===== src/rtl/osr_pull_ctrl.sv =====
// Output-shift-register pull controller: decides when the OSR loads from the TX FIFO
// (explicit PULL or autopull on OUT/background) and stalls the core on an empty FIFO.
module osr_pull_ctrl (
    input  logic        clk,
    input  logic        reset,
    input  logic        penable,
    input  logic        restart,
    input  logic        exec_out,
    input  logic        exec_pull,
    input  logic        pull_block,
    input  logic        pull_ifempty,
    input  logic        auto_pull,
    input  logic [4:0]  pull_thresh,
    input  logic [5:0]  shift_count,
    input  logic        fifo_empty,
    output logic        osr_set,
    output logic        osr_do_shift,
    output logic        osr_src_x,
    output logic        fifo_pop,
    output logic        stall,
    output logic [15:0] stall_cnt
);
    typedef enum logic [1:0] {IDLE, WAIT_OUT, WAIT_PULL} state_t;

    state_t      state_q, state_d;
    logic        post_rst_q;
    logic [15:0] stall_cnt_q, stall_cnt_d;
    logic [5:0]  thr;
    logic        exhausted;
    logic        active;

    assign thr       = (pull_thresh == 5'd0) ? 6'd32 : {1'b0, pull_thresh};
    assign exhausted = (shift_count >= thr);
    // The cycle after reset is kept quiet as well, so nothing fires until the core has settled.
    assign active    = penable && !reset && !restart && !post_rst_q;

    always_comb begin
        osr_set      = 1'b0;
        osr_do_shift = 1'b0;
        osr_src_x    = 1'b0;
        fifo_pop     = 1'b0;
        stall        = 1'b0;
        state_d      = state_q;
        stall_cnt_d  = stall_cnt_q;
        if (active) begin
            case (state_q)
                IDLE: begin
                    if (exec_pull) begin
                        if (pull_ifempty && !exhausted) begin
                            // conditional PULL below threshold does nothing
                        end else if (!fifo_empty) begin
                            fifo_pop = 1'b1;
                            osr_set  = 1'b1;
                        end else if (pull_block) begin
                            stall   = 1'b1;
                            state_d = WAIT_PULL;
                        end else begin
                            osr_set   = 1'b1;
                            osr_src_x = 1'b1;
                        end
                    end else if (exec_out) begin
                        if (!auto_pull || !exhausted) begin
                            osr_do_shift = 1'b1;
                        end else if (!fifo_empty) begin
                            fifo_pop     = 1'b1;
                            osr_set      = 1'b1;
                            osr_do_shift = 1'b1;
                        end else begin
                            stall   = 1'b1;
                            state_d = WAIT_OUT;
                        end
                    end else if (auto_pull && exhausted && !fifo_empty) begin
                        fifo_pop = 1'b1;
                        osr_set  = 1'b1;
                    end
                end
                WAIT_OUT: begin
                    if (fifo_empty) begin
                        stall = 1'b1;
                    end else begin
                        fifo_pop     = 1'b1;
                        osr_set      = 1'b1;
                        osr_do_shift = 1'b1;
                        state_d      = IDLE;
                    end
                end
                WAIT_PULL: begin
                    if (fifo_empty) begin
                        stall = 1'b1;
                    end else begin
                        fifo_pop = 1'b1;
                        osr_set  = 1'b1;
                        state_d  = IDLE;
                    end
                end
                default: state_d = IDLE;
            endcase
        end
        if (stall && stall_cnt_q != 16'hFFFF)
            stall_cnt_d = stall_cnt_q + 16'd1;
    end

    always_ff @(posedge clk) begin
        if (reset) begin
            state_q     <= IDLE;
            stall_cnt_q <= 16'd0;
            post_rst_q  <= 1'b1;
        end else begin
            post_rst_q  <= 1'b0;
            state_q     <= restart ? IDLE : state_d;
            stall_cnt_q <= stall_cnt_d;
        end
    end

    assign stall_cnt = stall_cnt_q;
endmodule


===== config.mk =====
export PLATFORM = asap7
export DESIGN_NAME = osr_pull_ctrl
export DESIGN_NICKNAME = d
export VERILOG_FILES = /design/src/rtl/osr_pull_ctrl.sv
export SDC_FILE = /design/constraint.sdc
export NUM_CORES = 1
export LEC_CHECK = 0
export BUFFER_PORTS_ARGS = -buffer_cell BUFx2_ASAP7_75t_R
export CAP_MARGIN = 20
export CORE_ASPECT_RATIO = 0.8
export CORE_MARGIN = 1
export CORE_UTILIZATION = 50
export CORNER = WC
export DETAILED_ROUTE_END_ITERATION = 7
export PLACE_DENSITY = 0.89
export SYNTH_ARGS = -nofsm -noshare
export SYNTH_HDL_FRONTEND = slang
export SYNTH_SLANG_ARGS = --single-unit
export TNS_END_PERCENT = 100

===== constraint.sdc =====
# times in ps, capacitances in fF
create_clock -name clk -period 760 [get_ports clk]
set_input_delay 38 -clock clk [delete_from_list [all_inputs] [get_ports clk]]
set_output_delay 38 -clock clk [all_outputs]
set_load 2 [all_outputs]

**Yosys cells after proc, flatten, opt, wreduce, memory -nomap -nowiden**

Cells that the tools add are included.

- Register bits after elaboration: 19
- Latch bits: 0
- RAM bits: 0
- Bits in read-only memories: 0
- Output and inout port bits: 21
- Word-level logic and storage cells: 77
- Memories: 0

- Add/sub/neg operators: 1
- Multipliers: 0
- Div/mod/pow operators: 0
- Order comparisons: 1
- Equal/unequal tests: 9
- Shift-type cells: 0
- Muxes and demuxes: 44
- Bitwise operators: 0
- Reduce and logical (&&, ||, !) cells: 19

Operators with widths:

| kind | count |
|---|---|
| 1-bit 2-to-1 mux | 30 |
| 16-bit by 1-bit adder with 16-bit output, second input constant | 1 |
| 2-bit 2-to-1 mux | 8 |
| 16-bit inequality test, second input constant | 1 |
| 3-bit inequality test, second input constant | 4 |
| 1-bit case mux with 2 select lines | 4 |
| 1-bit logical AND | 7 |
| 7-bit AND reduction | 1 |
| 6-bit >= comparator | 1 |
| 1-bit zero test | 6 |
| 6-bit 2-to-1 mux | 1 |
| 5-bit zero test | 1 |
| 2-bit inequality test, second input constant | 2 |
| 2-bit case mux with 2 select lines | 1 |
| 2-bit OR reduction | 2 |
| 2-bit by 1-bit equality test with 1-bit output, second input constant | 1 |
| 2-bit equality test, second input constant | 1 |
| 2-bit zero test | 1 |
| 1-bit logical OR | 1 |

**Longest topological paths before layout**

Gate-level depths: netlist (run 1).

- Depth after elaboration: 11
- Mapped depth: 10
- Mapped depth without buffers: 8

**Least setup slack after synthesis (run 1)**

Ideal clock, no wire load.

- Path type: register to register
- From: register stall_cnt_q[0], in the netlist stall_cnt[0]
- To: register stall_cnt_q[5], in the netlist stall_cnt[5]
- Library setup time: 7.9 ps
- Data arrival time: 592.2 ps
- Required time: 752.1 ps
- Setup slack: 159.9 ps
- Cell stages (with the launch flop): 11
- Path buffers: 2
- Cells stage by stage: DFFHQNx1 > BUFx6f > OR4x2 > OR5x2 > OR3x2 > OR3x1 > NAND2x2 > AOI21x1 > AO31x2 > OA211x2 > BUFx6f

- Cells in the longest elaborated chain, start to end: 2
- Elaborated cells on any way between the ends: 3
- Classes of those cells: add/sub (1); eq/ne (1); reduce/logical (1)

Ends and longest elaborated chain:

| what | line | source |
|---|---|---|
| start: declaration | 27 | `logic [15:0] stall_cnt_q, stall_cnt_d;` |
| start signal: assignment | 111 | `stall_cnt_q <= stall_cnt_d;` |
| branches (longest 2 deep; another with 16-bit by 1-bit adder with 16-bit output) | n/a |  |

Several ways; the timed one is not identified.
A chain may end at the register's enable or synchronous reset.

**Worst setup path after layout (run 1)**

- From: register stall_cnt_q[0], in the netlist stall_cnt[0]
- To: register stall_cnt_q[10], in the netlist stall_cnt[10]

The elaborated chain is that of the path after synthesis.

==> results.sh, run 1 <==
export IMPL_final_common_cell="BUFx2"
export IMPL_dp_hpwl_um=309.9
export IMPL_yosys_warnings=1
export IMPL_portBuffers=41
export IMPL_pin_count=42
export IMPL_skew_ps=5.406
export IMPL_worst_slew_pin_slew_ps=135.7
export IMPL_vdd_ir_drop_worst_mv=0.8409
export IMPL_grt_use_total=0.06700
export IMPL_post_place_ws_ps=138.5
export IMPL_p_seq_frac=0.559
export IMPL_p_leak_nw=302.1
export IMPL_clock_path_buffers=2
export IMPL_cts_buffers=3
export IMPL_clk_latency_ps=67
export IMPL_min_period_over_period=0.8325
export IMPL_power_switching_mw=0.01053
export IMPL_die_h_um=7.822
export IMPL_fin_nets=234
export IMPL_syn_area_um2=21.19
export IMPL_drt_pass1_iter_count=6
export IMPL_cts_root_buf="BUFx2"
export IMPL_rsz0062_at_grt="false"
export IMPL_cts_sinks=19
export IMPL_area_growth_pct=14.66
export IMPL_power_share_clock=0.261
export IMPL_via_per_inst=6.528
export IMPL_clock_fmax_mhz=1581
export IMPL_initial_core_util=0.5164
export IMPL_dieArea_um2=72.56
export IMPL_rows=21
export IMPL_finalCriticalPeriod_ps=632.7
export IMPL_coreArea_um2=41.03
export IMPL_clk_pin_slew_ps=47
export IMPL_wl_per_cell_um=1.488
export IMPL_tns_ps=0
export IMPL_cp_end_kind="flip-flop"
export IMPL_syn_area_per_cell_um2=0.1164
export IMPL_pwr_share_comb=0.180
export IMPL_drc=0
export IMPL_grt_pass1_vias=1613
export IMPL_maxCapViolCount=0
export IMPL_diodes=0
export IMPL_slew_viol_final=0
export IMPL_grt_pass1_wl_um=648
export IMPL_gp_congestion=0.5052
export IMPL_intPower_mw=0.03087
export IMPL_detail_route_antenna_nets=0
export IMPL_initialDrtViolationCount=17
export IMPL_cp_max_fo=13
export IMPL_setup_viol=0
export IMPL_num_vias=1658
export IMPL_max_slew_margin=0.5760
export IMPL_dieWidth_um=9.277
export IMPL_cts_max_level=1
export IMPL_crit_path_start_kind="flip-flop"
export IMPL_min_delay_path_class="in -> reg"
export IMPL_synth_nets=203
export IMPL_grt_start_max_net_pins=15
export IMPL_cp_required_ps=806
export IMPL_hold_violations=0
export IMPL_synth_seq_cells=19
export IMPL_grt_ovfl_total=0
export IMPL_cts_tree="done"
export IMPL_final_cell_mix="BUFx2, INVx1, DFFHQNx1"
export IMPL_worstSetupPathType="reg -> reg"
export IMPL_swShare=0.2524
export IMPL_critPathArrivalTime_ps=679
export IMPL_synth_seq_area_share=0.2615
export IMPL_synth_cells=182
export IMPL_status="completed"
export IMPL_finalWirelength_um=378
export IMPL_p_per_area_mw_per_mm2=1717
export IMPL_ys_types=35
export IMPL_drive_above_1_share=0.4104
export IMPL_setup_slack_ps=127.3
## metrics by stage
stage / utilization / hold WS [ps] / instance area (um^2) / power [mW] / instances
2_1_floorplan: - / 21.98 / 21.18 / 0.02970 / 182
5_1_grt: 0.5920 / 6.719 / 24.29 / 0.04306 / 254
3_3_place_gp: 0.5832 / 63.96 / 23.93 / 0.03160 / 249
6_report: 0.5920 / 11.23 / 24.29 / 0.04170 / 254
3_5_place_dp: 0.5832 / 64.05 / 23.93 / 0.03174 / 249
4_1_cts: 0.5920 / 9.463 / 24.29 / 0.04186 / 254
## layer usage
metal	wire (um)	vias to the layer above	GRT usage
M1	-	676	-
M7	0	-	0
M5	27	0	0.03637
M3	170	109	0.1276
M2	148	841	0.1451
M6	0	0	0
M4	31	32	0.02060
## cell type report
cell class | count | area, um^2
Fill cell | 224 | 16.74
Multi-Input combinational cell | 112 | 12.64
Sequential cell | 19 | 5.540
Timing Repair Buffer | 42 | 3.062
Inverter | 35 | 1.531
Tap cell | 42 | 1.225
Clock buffer | 4 | 0.2916
## worst max-delay path, stage by stage, from the launching register on
cell and delay, ps:
DFFHQNx1 123, OR4x2 94, OR5x2 102, OR3x2 68, OR3x1 57, NAND2x2 26
AO21x2 57, OR4x2 45, AND3x1 36
## flip-flops by register name, summed over array words and instances (netlist names)
signal      cells
state_q         2
stall_cnt      16
post_rst_q      1
## Yosys cell counts (all sizes together)
cell | number | area, um^2
AO211 | 3 | 0.6998
OR4 | 7 | 0.7436
AOI221 | 1 | 0.2041
NAND3 | 1 | 0.1604
MAJ | 1 | 0.1312
AO31 | 5 | 1.166
INV | 35 | 1.531
AND2 | 4 | 0.3499
AO22 | 1 | 0.1312
OR3 | 11 | 0.9769
NAND2 | 6 | 0.6415
AO21 | 15 | 1.327
OR5 | 2 | 0.2479
XNOR2 | 3 | 0.4811
XOR2 | 1 | 0.1604
OA211 | 8 | 0.9331
AO32 | 3 | 0.3499
BUF | 16 | 1.473
DFFHQN | 19 | 5.540
OA21 | 1 | 0.1021
AND3 | 10 | 0.8894
OR2 | 7 | 0.6998
OAI21 | 5 | 0.5832
AOI21 | 3 | 0.3499
NOR2 | 11 | 0.9623
AND5 | 3 | 0.3499
## kinds of logic (layout without fill, tap and decap cells)
kind of cell    after synthesis  after routing  synth area share
fa+ha+maj                     1              1          0.006194
buf+inv                      51             81            0.1418
simple gates                 62             62            0.2842
flops                        19             19            0.2615
xor+xnor                      4              4           0.03028
compound gates               45             45            0.2760
## worst paths after layout
kind | startpoint | endpoint | slack, ps | cells after the start
max | stall_cnt[0] | stall_cnt[10] | 127 | 8
min reg2reg | stall_cnt[15] | stall_cnt[15] | 87 | 1
max reg2reg | stall_cnt[0] | stall_cnt[10] | 127 | 8
min | reset | post_rst_q | 11 | 2
## repair_timing
item	4_1_cts	5_1_grt
endpoints found under the hold margin	2	0
setup buffers	0	0
hold buffers	1	0
gates resized for setup	0	0
## power groups by stage
stage	combinational [mW]	clock (mW)	sequential, mW
after global routing	0.00789	0.0119	0.0233
final	0.00751	0.0109	0.0233
after CTS	0.00749	0.0111	0.0233
after global placement	0.00728	0	0.0243
after floorplan	0.00542	0	0.0243
after detailed placement	0.00741	0	0.0243
Note: power is estimated with default switching activity, not from simulation.
==> run 2, diff against run 1 <==
--- a/config.mk
+++ b/config.mk
@@ -9,10 +9,10 @@
 export CAP_MARGIN = 20
 export CORE_ASPECT_RATIO = 0.8
 export CORE_MARGIN = 1
-export CORE_UTILIZATION = 50
+export CORE_UTILIZATION = 49
 export CORNER = WC
 export DETAILED_ROUTE_END_ITERATION = 7
-export PLACE_DENSITY = 0.89
+export PLACE_DENSITY = 0.9
 export SYNTH_ARGS = -nofsm -noshare
 export SYNTH_HDL_FRONTEND = slang
 export SYNTH_SLANG_ARGS = --single-unit
==> constraint.sdc (replaced) <==
# times in ps, capacitances in fF
create_clock -name clk -period 547 [get_ports clk]
set_input_delay 27.35 -clock clk [delete_from_list [all_inputs] [get_ports clk]]
set_output_delay 27.35 -clock clk [all_outputs]
set_load 2 [all_outputs]
==> run 2 against run 1 <==
Clock skew up 1.2 ps. Sequential share of layout area down 1.4 points. Final area up 6.6%. Via count up 3.4%. Routed wire length up 5.8%. Global-route usage up 0.078 points. Register-to-register slack worse by 120 ps. Clock power up 87%. Highest routed layer unchanged. Largest cell class unchanged. Utilization up 3.4 points.
==> results.sh, run 2 (synthesis gave the netlist of run 1 again) <==
export IMPL_status="completed"
export IMPL_final_common_cell="BUFx2"
export IMPL_finalInstanceArea_um2=25.89
export IMPL_n_fill_cell=213
export IMPL_drc=0
export IMPL_crit_chain="OR4x2 > OR5x2 > OR3x2 > OR3x1 > NAND2x2 > AO21x2 > OR3x1 > AND3x1"
export IMPL_critPathArrivalTime_ps=591
export IMPL_final_util=0.6265
export IMPL_worstSetupPathType="reg -> reg"
export IMPL_cts_tree="done"
export IMPL_grt_pass1_wl_um=661
export IMPL_r2r_start="stall_cnt[1]"
export IMPL_worst_slew_pin_slew_ps=133.6
export IMPL_finalWirelength_um=400
export IMPL_startpoint="stall_cnt[1]"
export IMPL_min_delay_path_class="in -> reg"
export IMPL_clock_fmax_mhz=1838
export IMPL_clk_latency_ps=69
export IMPL_area_growth_pct=22.23
export IMPL_cp_required_ps=594
export IMPL_drt_pass1_iter_count=3
export IMPL_grt_pass1_vias=1670
export IMPL_p_leak_nw=339.3
export IMPL_drive_above_1_share=0.4478
export IMPL_skew_ps=6.616
export IMPL_rsz0062_at_grt="true"
export IMPL_critPathSlowestCell="OR5x2"
export IMPL_gp_congestion=0.5037
export IMPL_cp_end_kind="flip-flop"
export IMPL_fin_nets=252
export IMPL_via_per_inst=6.305
export IMPL_largest_register_ff_count=16
export IMPL_portBuffers=41
export IMPL_min_delay_start="reset"
export IMPL_slew_viol_final=0
export IMPL_pin_count=42
export IMPL_initial_core_util=0.5125
export IMPL_max_slew_margin=0.5824
export IMPL_cp_max_fo=7
export IMPL_finalCriticalPeriod_ps=543.9
export IMPL_vdd_ir_drop_worst_mv=1.098
export IMPL_cts_buffers=3
export IMPL_cp_num_buf_inv=0
export IMPL_cts_max_level=1
export IMPL_post_place_ws_ps=-1.832
export IMPL_min_period_over_period=0.9944
export IMPL_finalPower_mw=0.06338
export IMPL_grt_use_total=0.06778
export IMPL_clk_pin_slew_ps=53
export IMPL_dieArea_um2=73.70
export IMPL_crit_path_frequent_cell="OR3x1"
export IMPL_num_vias=1715
export IMPL_dp_hpwl_um=307
export IMPL_coreArea_um2=41.33
export IMPL_cpPeakStageDelay_ps=90
export IMPL_cts_root_buf="BUFx2"
export IMPL_setup_slack_ps=3.072
export IMPL_clock_path_buffers=2
export IMPL_routed_wl_m3_um=177
export IMPL_grt_ovfl_total=0
export IMPL_cts_sinks=19
export IMPL_setup_viol=0
export IMPL_hold_violations=0
export IMPL_dieWidth_um=9.351
export IMPL_diodes=0
export IMPL_detail_route_antenna_nets=0
export IMPL_rows=21
export IMPL_crit_path_start_kind="flip-flop"
export IMPL_wl_m4_um=47
export IMPL_post_dp_cell_area_um2=24.58
export IMPL_wl_m2_um=149
export IMPL_final_cell_mix="BUFx2, INVx1, DFFHQNx1"
export IMPL_maxCapViolCount=0
export IMPL_wl_per_cell_um=1.471
export IMPL_p_per_area_mw_per_mm2=2448
export IMPL_die_h_um=7.881
export IMPL_cp_top_family="simple AND/OR/NAND/NOR gates"
export IMPL_grt_start_max_net_pins=15
export IMPL_initialDrtViolationCount=23
==> run 2: cell types whose count changed in the layout (fill, tap and decap cells not counted), sizes merged <==
cell and delta:
AO21 +1, BUF +16, AOI21 +1
==> run 2: tightest hold or removal path: cells and delay by family <==
kind / cells / cell delay, ps
AO/OA/AOI/OAI: 1 / 18
buffers and inverters: 2 / 59
==> run 2: repair_timing <==
item	CTS	global route
hold buffers	2	0
pin swaps	0	2
gates resized for setup	0	0
setup buffers	0	6
setup endpoints to repair	4	6
cloned	1	1
hold endpoints to repair	3	0
==> run 2: final timing paths <==
path                        end  slack (ps)  cells past startpoint
setup / recovery  stall_cnt[12]           3                      8
hold / removal    stall_cnt[15]          11                      3
setup reg to reg  stall_cnt[12]           3                      8
hold reg to reg   stall_cnt[15]          85                      1
==> run 2: through the flow <==
| stage | hold WS, ps | setup TNS, ps | instances |
|---|---|---|---|
| after global routing | 7.981 | -7.050 | 272 |
| final | 10.85 | 0 | 272 |
| after CTS | 8.066 | 0 | 265 |
| after floorplan | 11.33 | -479.8 | 182 |
| after detailed placement | 53.00 | -1.832 | 258 |
| after global placement | 52.71 | 0 | 258 |
==> run 2: where the power goes <==
| group | internal, mW | leakage (nW) | switching, mW |
|---|---|---|---|
| Clock | 0.0104 | 7.07 | 0.00999 |
| Sequential | 0.0322 | 48.2 | 0.0000990 |
| Combinational | 0.00509 | 284 | 0.00529 |
| Total | 0.0477 | 339 | 0.0154 |
==> run 2: area by class of cell <==
class	instances	area (um^2)	area share
multi-input cells	114	12.85	0.4961
flip-flops and latches	19	5.540	0.2140
repair buffers	58	4.330	0.1672
inverters	35	1.531	0.05912
well taps	42	1.225	0.04730
clock buffers	4	0.4228	0.01633
==> run 2: metal layers <==
metal | vias to the layer above | GRT usage | share of wire
M7 | - | 0 | 0
M6 | 0 | 0 | 0
M5 | 0 | 0.03550 | 0.065
M4 | 34 | 0.02116 | 0.12
M3 | 104 | 0.1256 | 0.44
M2 | 861 | 0.1517 | 0.37
M1 | 716 | - | -
==> run 3, diff against run 2 <==
--- a/config.mk
+++ b/config.mk
@@ -5,14 +5,15 @@
 export SDC_FILE = /design/constraint.sdc
 export NUM_CORES = 1
 export LEC_CHECK = 0
+export ABC_AREA = 1
 export BUFFER_PORTS_ARGS = -buffer_cell BUFx2_ASAP7_75t_R
 export CAP_MARGIN = 20
 export CORE_ASPECT_RATIO = 0.8
 export CORE_MARGIN = 1
-export CORE_UTILIZATION = 49
+export CORE_UTILIZATION = 50
 export CORNER = WC
 export DETAILED_ROUTE_END_ITERATION = 7
-export PLACE_DENSITY = 0.9
+export PLACE_DENSITY = 0.89
 export SYNTH_ARGS = -nofsm -noshare
 export SYNTH_HDL_FRONTEND = slang
 export SYNTH_SLANG_ARGS = --single-unit
==> run 3 against run 2 <==
Utilization down 1.0 points. Combinational power up 24%. Die area up 18%. Routed wire length up 11%. Sequential power about the same. Clock power up 2%. Register-to-register slack better by 34 ps. Critical path depth up 2. Final area up 20%. Hold slack better by 11 ps. Sequential share of layout area down 3.5 points. Critical endpoint is now stall_cnt[6].
==> results.sh, run 3 <==
export IMPL_finalInstanceArea_um2=31.00
export IMPL_crit_chain="NOR2x2 > NAND3x2 > NOR3x2 > NAND3x2 > NOR3x2 > NAND2x2 > NOR2x2 > INVx5 > NAND3x1 > AOI21x1"
export IMPL_synth_cells=218
export IMPL_via_per_inst=6.107
export IMPL_rsz0062_at_grt="false"
export IMPL_p_per_area_mw_per_mm2=2144
export IMPL_clock_fmax_mhz=1961
export IMPL_synth_seq_cells=19
export IMPL_vdd_ir_drop_worst_mv=1.204
export IMPL_fin_nets=285
export IMPL_grt_pass1_wl_um=767
export IMPL_dieArea_um2=86.86
export IMPL_drc=0
export IMPL_detail_route_antenna_nets=0
export IMPL_grt_pass1_vias=1893
export IMPL_synthTopCellsByCount="INVx1, AOI21x1, OAI21x1"
export IMPL_synth_top_flop_cell="DFFHQNx1"
export IMPL_clock_path_buffers=2
export IMPL_drt_pass1_iter_count=3
export IMPL_cts_root_buf="BUFx2"
export IMPL_initialDrtViolationCount=11
export IMPL_cts_repair_resized=0
export IMPL_status="completed"
export IMPL_cp_top_family="simple AND/OR/NAND/NOR gates"
export IMPL_worstSetupPathDepth=10
export IMPL_worst_slew_pin_slew_ps=158.3
export IMPL_syn_area_per_cell_um2=0.1226
export IMPL_pin_count=42
export IMPL_yosysTopAreaCell="DFFHQNx1"
export IMPL_setup_slack_ps=36.97
export IMPL_die_h_um=8.538
export IMPL_diodes=0
export IMPL_power_share_clock=0.314
export IMPL_critPathArrivalTime_ps=556
export IMPL_crit_path_start_kind="flip-flop"
export IMPL_power_switching_mw=0.01819
export IMPL_pwr_share_comb=0.200
export IMPL_min_delay_path_class="in -> reg"
export IMPL_n_fill_cell=265
export IMPL_async_flop_share=0
export IMPL_cp_num_buf_inv=1
export IMPL_synth_most_common_cell="INVx1"
export IMPL_ys_types=31
export IMPL_whs_ps=22.11
export IMPL_rows=23
export IMPL_finalWirelength_um=444
export IMPL_cts_buffers=3
export IMPL_cp_end_kind="flip-flop"
export IMPL_cts_sinks=19
export IMPL_clk_latency_ps=70
export IMPL_p_seq_frac=0.486
export IMPL_cts_max_level=1
export IMPL_post_dp_cell_area_um2=30.43
export IMPL_synth_seq_area_share=0.2073
export IMPL_finalCriticalPeriod_ps=510.0
export IMPL_yosys_warnings=1
export IMPL_critPathSlowestCell="DFFHQNx1"
export IMPL_skew_ps=6.303
export IMPL_grt_start_max_net_pins=18
export IMPL_intPower_mw=0.04789
export IMPL_cts_tree="done"
export IMPL_worstSetupPathType="reg -> reg"
export IMPL_finalPower_mw=0.06645
export IMPL_drive_above_1_share=0.3384
export IMPL_num_vias=1887
export IMPL_whs_path_depth=5
export IMPL_area_growth_pct=15.99
export IMPL_dieWidth_um=10.17
export IMPL_portBuffers=41
export IMPL_synthTopCellsByArea="DFFHQNx1, AOI21x1, NAND3x1, OAI21x1, XOR2x2"
export IMPL_tns_ps=0
export IMPL_min_period_over_period=0.9324
export IMPL_wl_per_cell_um=1.437
export IMPL_final_cell_mix="BUFx2, INVx1, AOI21x1"
export IMPL_cp_required_ps=593
export IMPL_synth_top_area_share=0.2073
export IMPL_post_place_ws_ps=53.78
export IMPL_slew_viol_final=0
export IMPL_hold_violations=0
export IMPL_postCtsSetupBuffers=0
export IMPL_grt_ovfl_total=0
export IMPL_largest_register_ff_count=16
export IMPL_cpPeakStageDelay_ps=110
export IMPL_swShare=0.2737
export IMPL_initial_core_util=0.5313
export IMPL_cp_max_fo=14
export IMPL_reg2reg_depth=10
export IMPL_grt_use_total=0.06861
export IMPL_setup_viol=0
export IMPL_clk_pin_slew_ps=54
export IMPL_p_leak_nw=365.8
export IMPL_syn_area_um2=26.73
export IMPL_maxCapViolCount=0
export IMPL_dp_hpwl_um=362.6
export IMPL_final_common_cell="BUFx2"
export IMPL_coreArea_um2=50.30
export IMPL_gp_congestion=0.5730
export IMPL_synth_nets=239
export IMPL_max_slew_margin=0.5052
-- run 3: changes by cell type in the layout (fill, tap and decap cells not counted), moves of 7 or more --
cell | before | now
BUFx2 | 58 | 49
AO21x1 | 15 | 5
OR3x1 | 10 | 1
OAI21x1 | 5 | 23
NAND2x1 | 4 | 13
AOI21x1 | 4 | 28
NOR2x1 | 11 | 18
OA211x2 | 8 | 1
XOR2x2 | 1 | 13
NAND3x1 | 1 | 17
-- run 3: cells by family (layout without fill, tap and decap cells) --
kind of cell	after synthesis	after routing	share of synthesized area
AO/OA/AOI/OAI	60	60	0.2548
adder cells (fa/ha/maj)	1	1	0.004910
AND/OR/NAND/NOR	74	74	0.3322
XOR/XNOR	15	15	0.09002
buffers and inverters	49	94	0.1107
flip-flops	19	19	0.2073
-- run 3: final timing paths --
check / start / endpoint / slack, ps
worst max-delay path: stall_cnt[1] / stall_cnt[6] / 37
worst min register to register: stall_cnt[15] / stall_cnt[15] / 95
worst min-delay path: restart / state_q[0] / 22
worst max register to register: stall_cnt[1] / stall_cnt[6] / 37
-- run 3: power groups by stage --
stage | clock [mW] | combinational (mW) | sequential [mW]
2_1_floorplan | 0 | 0.00945 | 0.0337
3_3_place_gp | 0 | 0.0129 | 0.0337
3_5_place_dp | 0 | 0.0131 | 0.0337
4_1_cts | 0.0211 | 0.0133 | 0.0323
5_1_grt | 0.0219 | 0.0140 | 0.0323
6_report | 0.0209 | 0.0133 | 0.0323
-- run 3: routing by layer --
metal / up-vias / routed length [um] / GRT usage
M7: - / 0 / 0
M6: 0 / 0 / 0
M5: 0 / 29 / 0.02683
M4: 35 / 34 / 0.01865
M3: 91 / 215 / 0.1386
M2: 972 / 164 / 0.1498
M1: 789 / - / -
-- run 3: area by class of cell --
| type | count | area [um^2] | area share |
|---|---|---|---|
| tap | 46 | 1.341 | 0.04327 |
| clock buffer | 4 | 0.4228 | 0.01364 |
| sequential | 19 | 5.540 | 0.1787 |
| timing repair buffer | 48 | 3.528 | 0.1138 |
| inverter | 42 | 1.939 | 0.06256 |
| multi-input combinational | 150 | 18.23 | 0.5880 |
-- run 3: per-stage QoR --
stage	instances	utilization
after floorplan	218	-
after global placement	303	0.6049
after detailed placement	303	0.6049
after CTS	309	0.6162
after global routing	309	0.6162
final	309	0.6162
-- run 3: what timing repair did --
action,in CTS,in global routing
hold buffers,2,0
endpoints found under the hold margin,1,0
endpoints found under the setup margin,0,0
-- run 3: tightest hold or removal path, cell delays in order --
cell     delay (ps)
BUFx2            20
NOR2x1           15
BUFx2            28
INVx1            15
AOI21x1          15
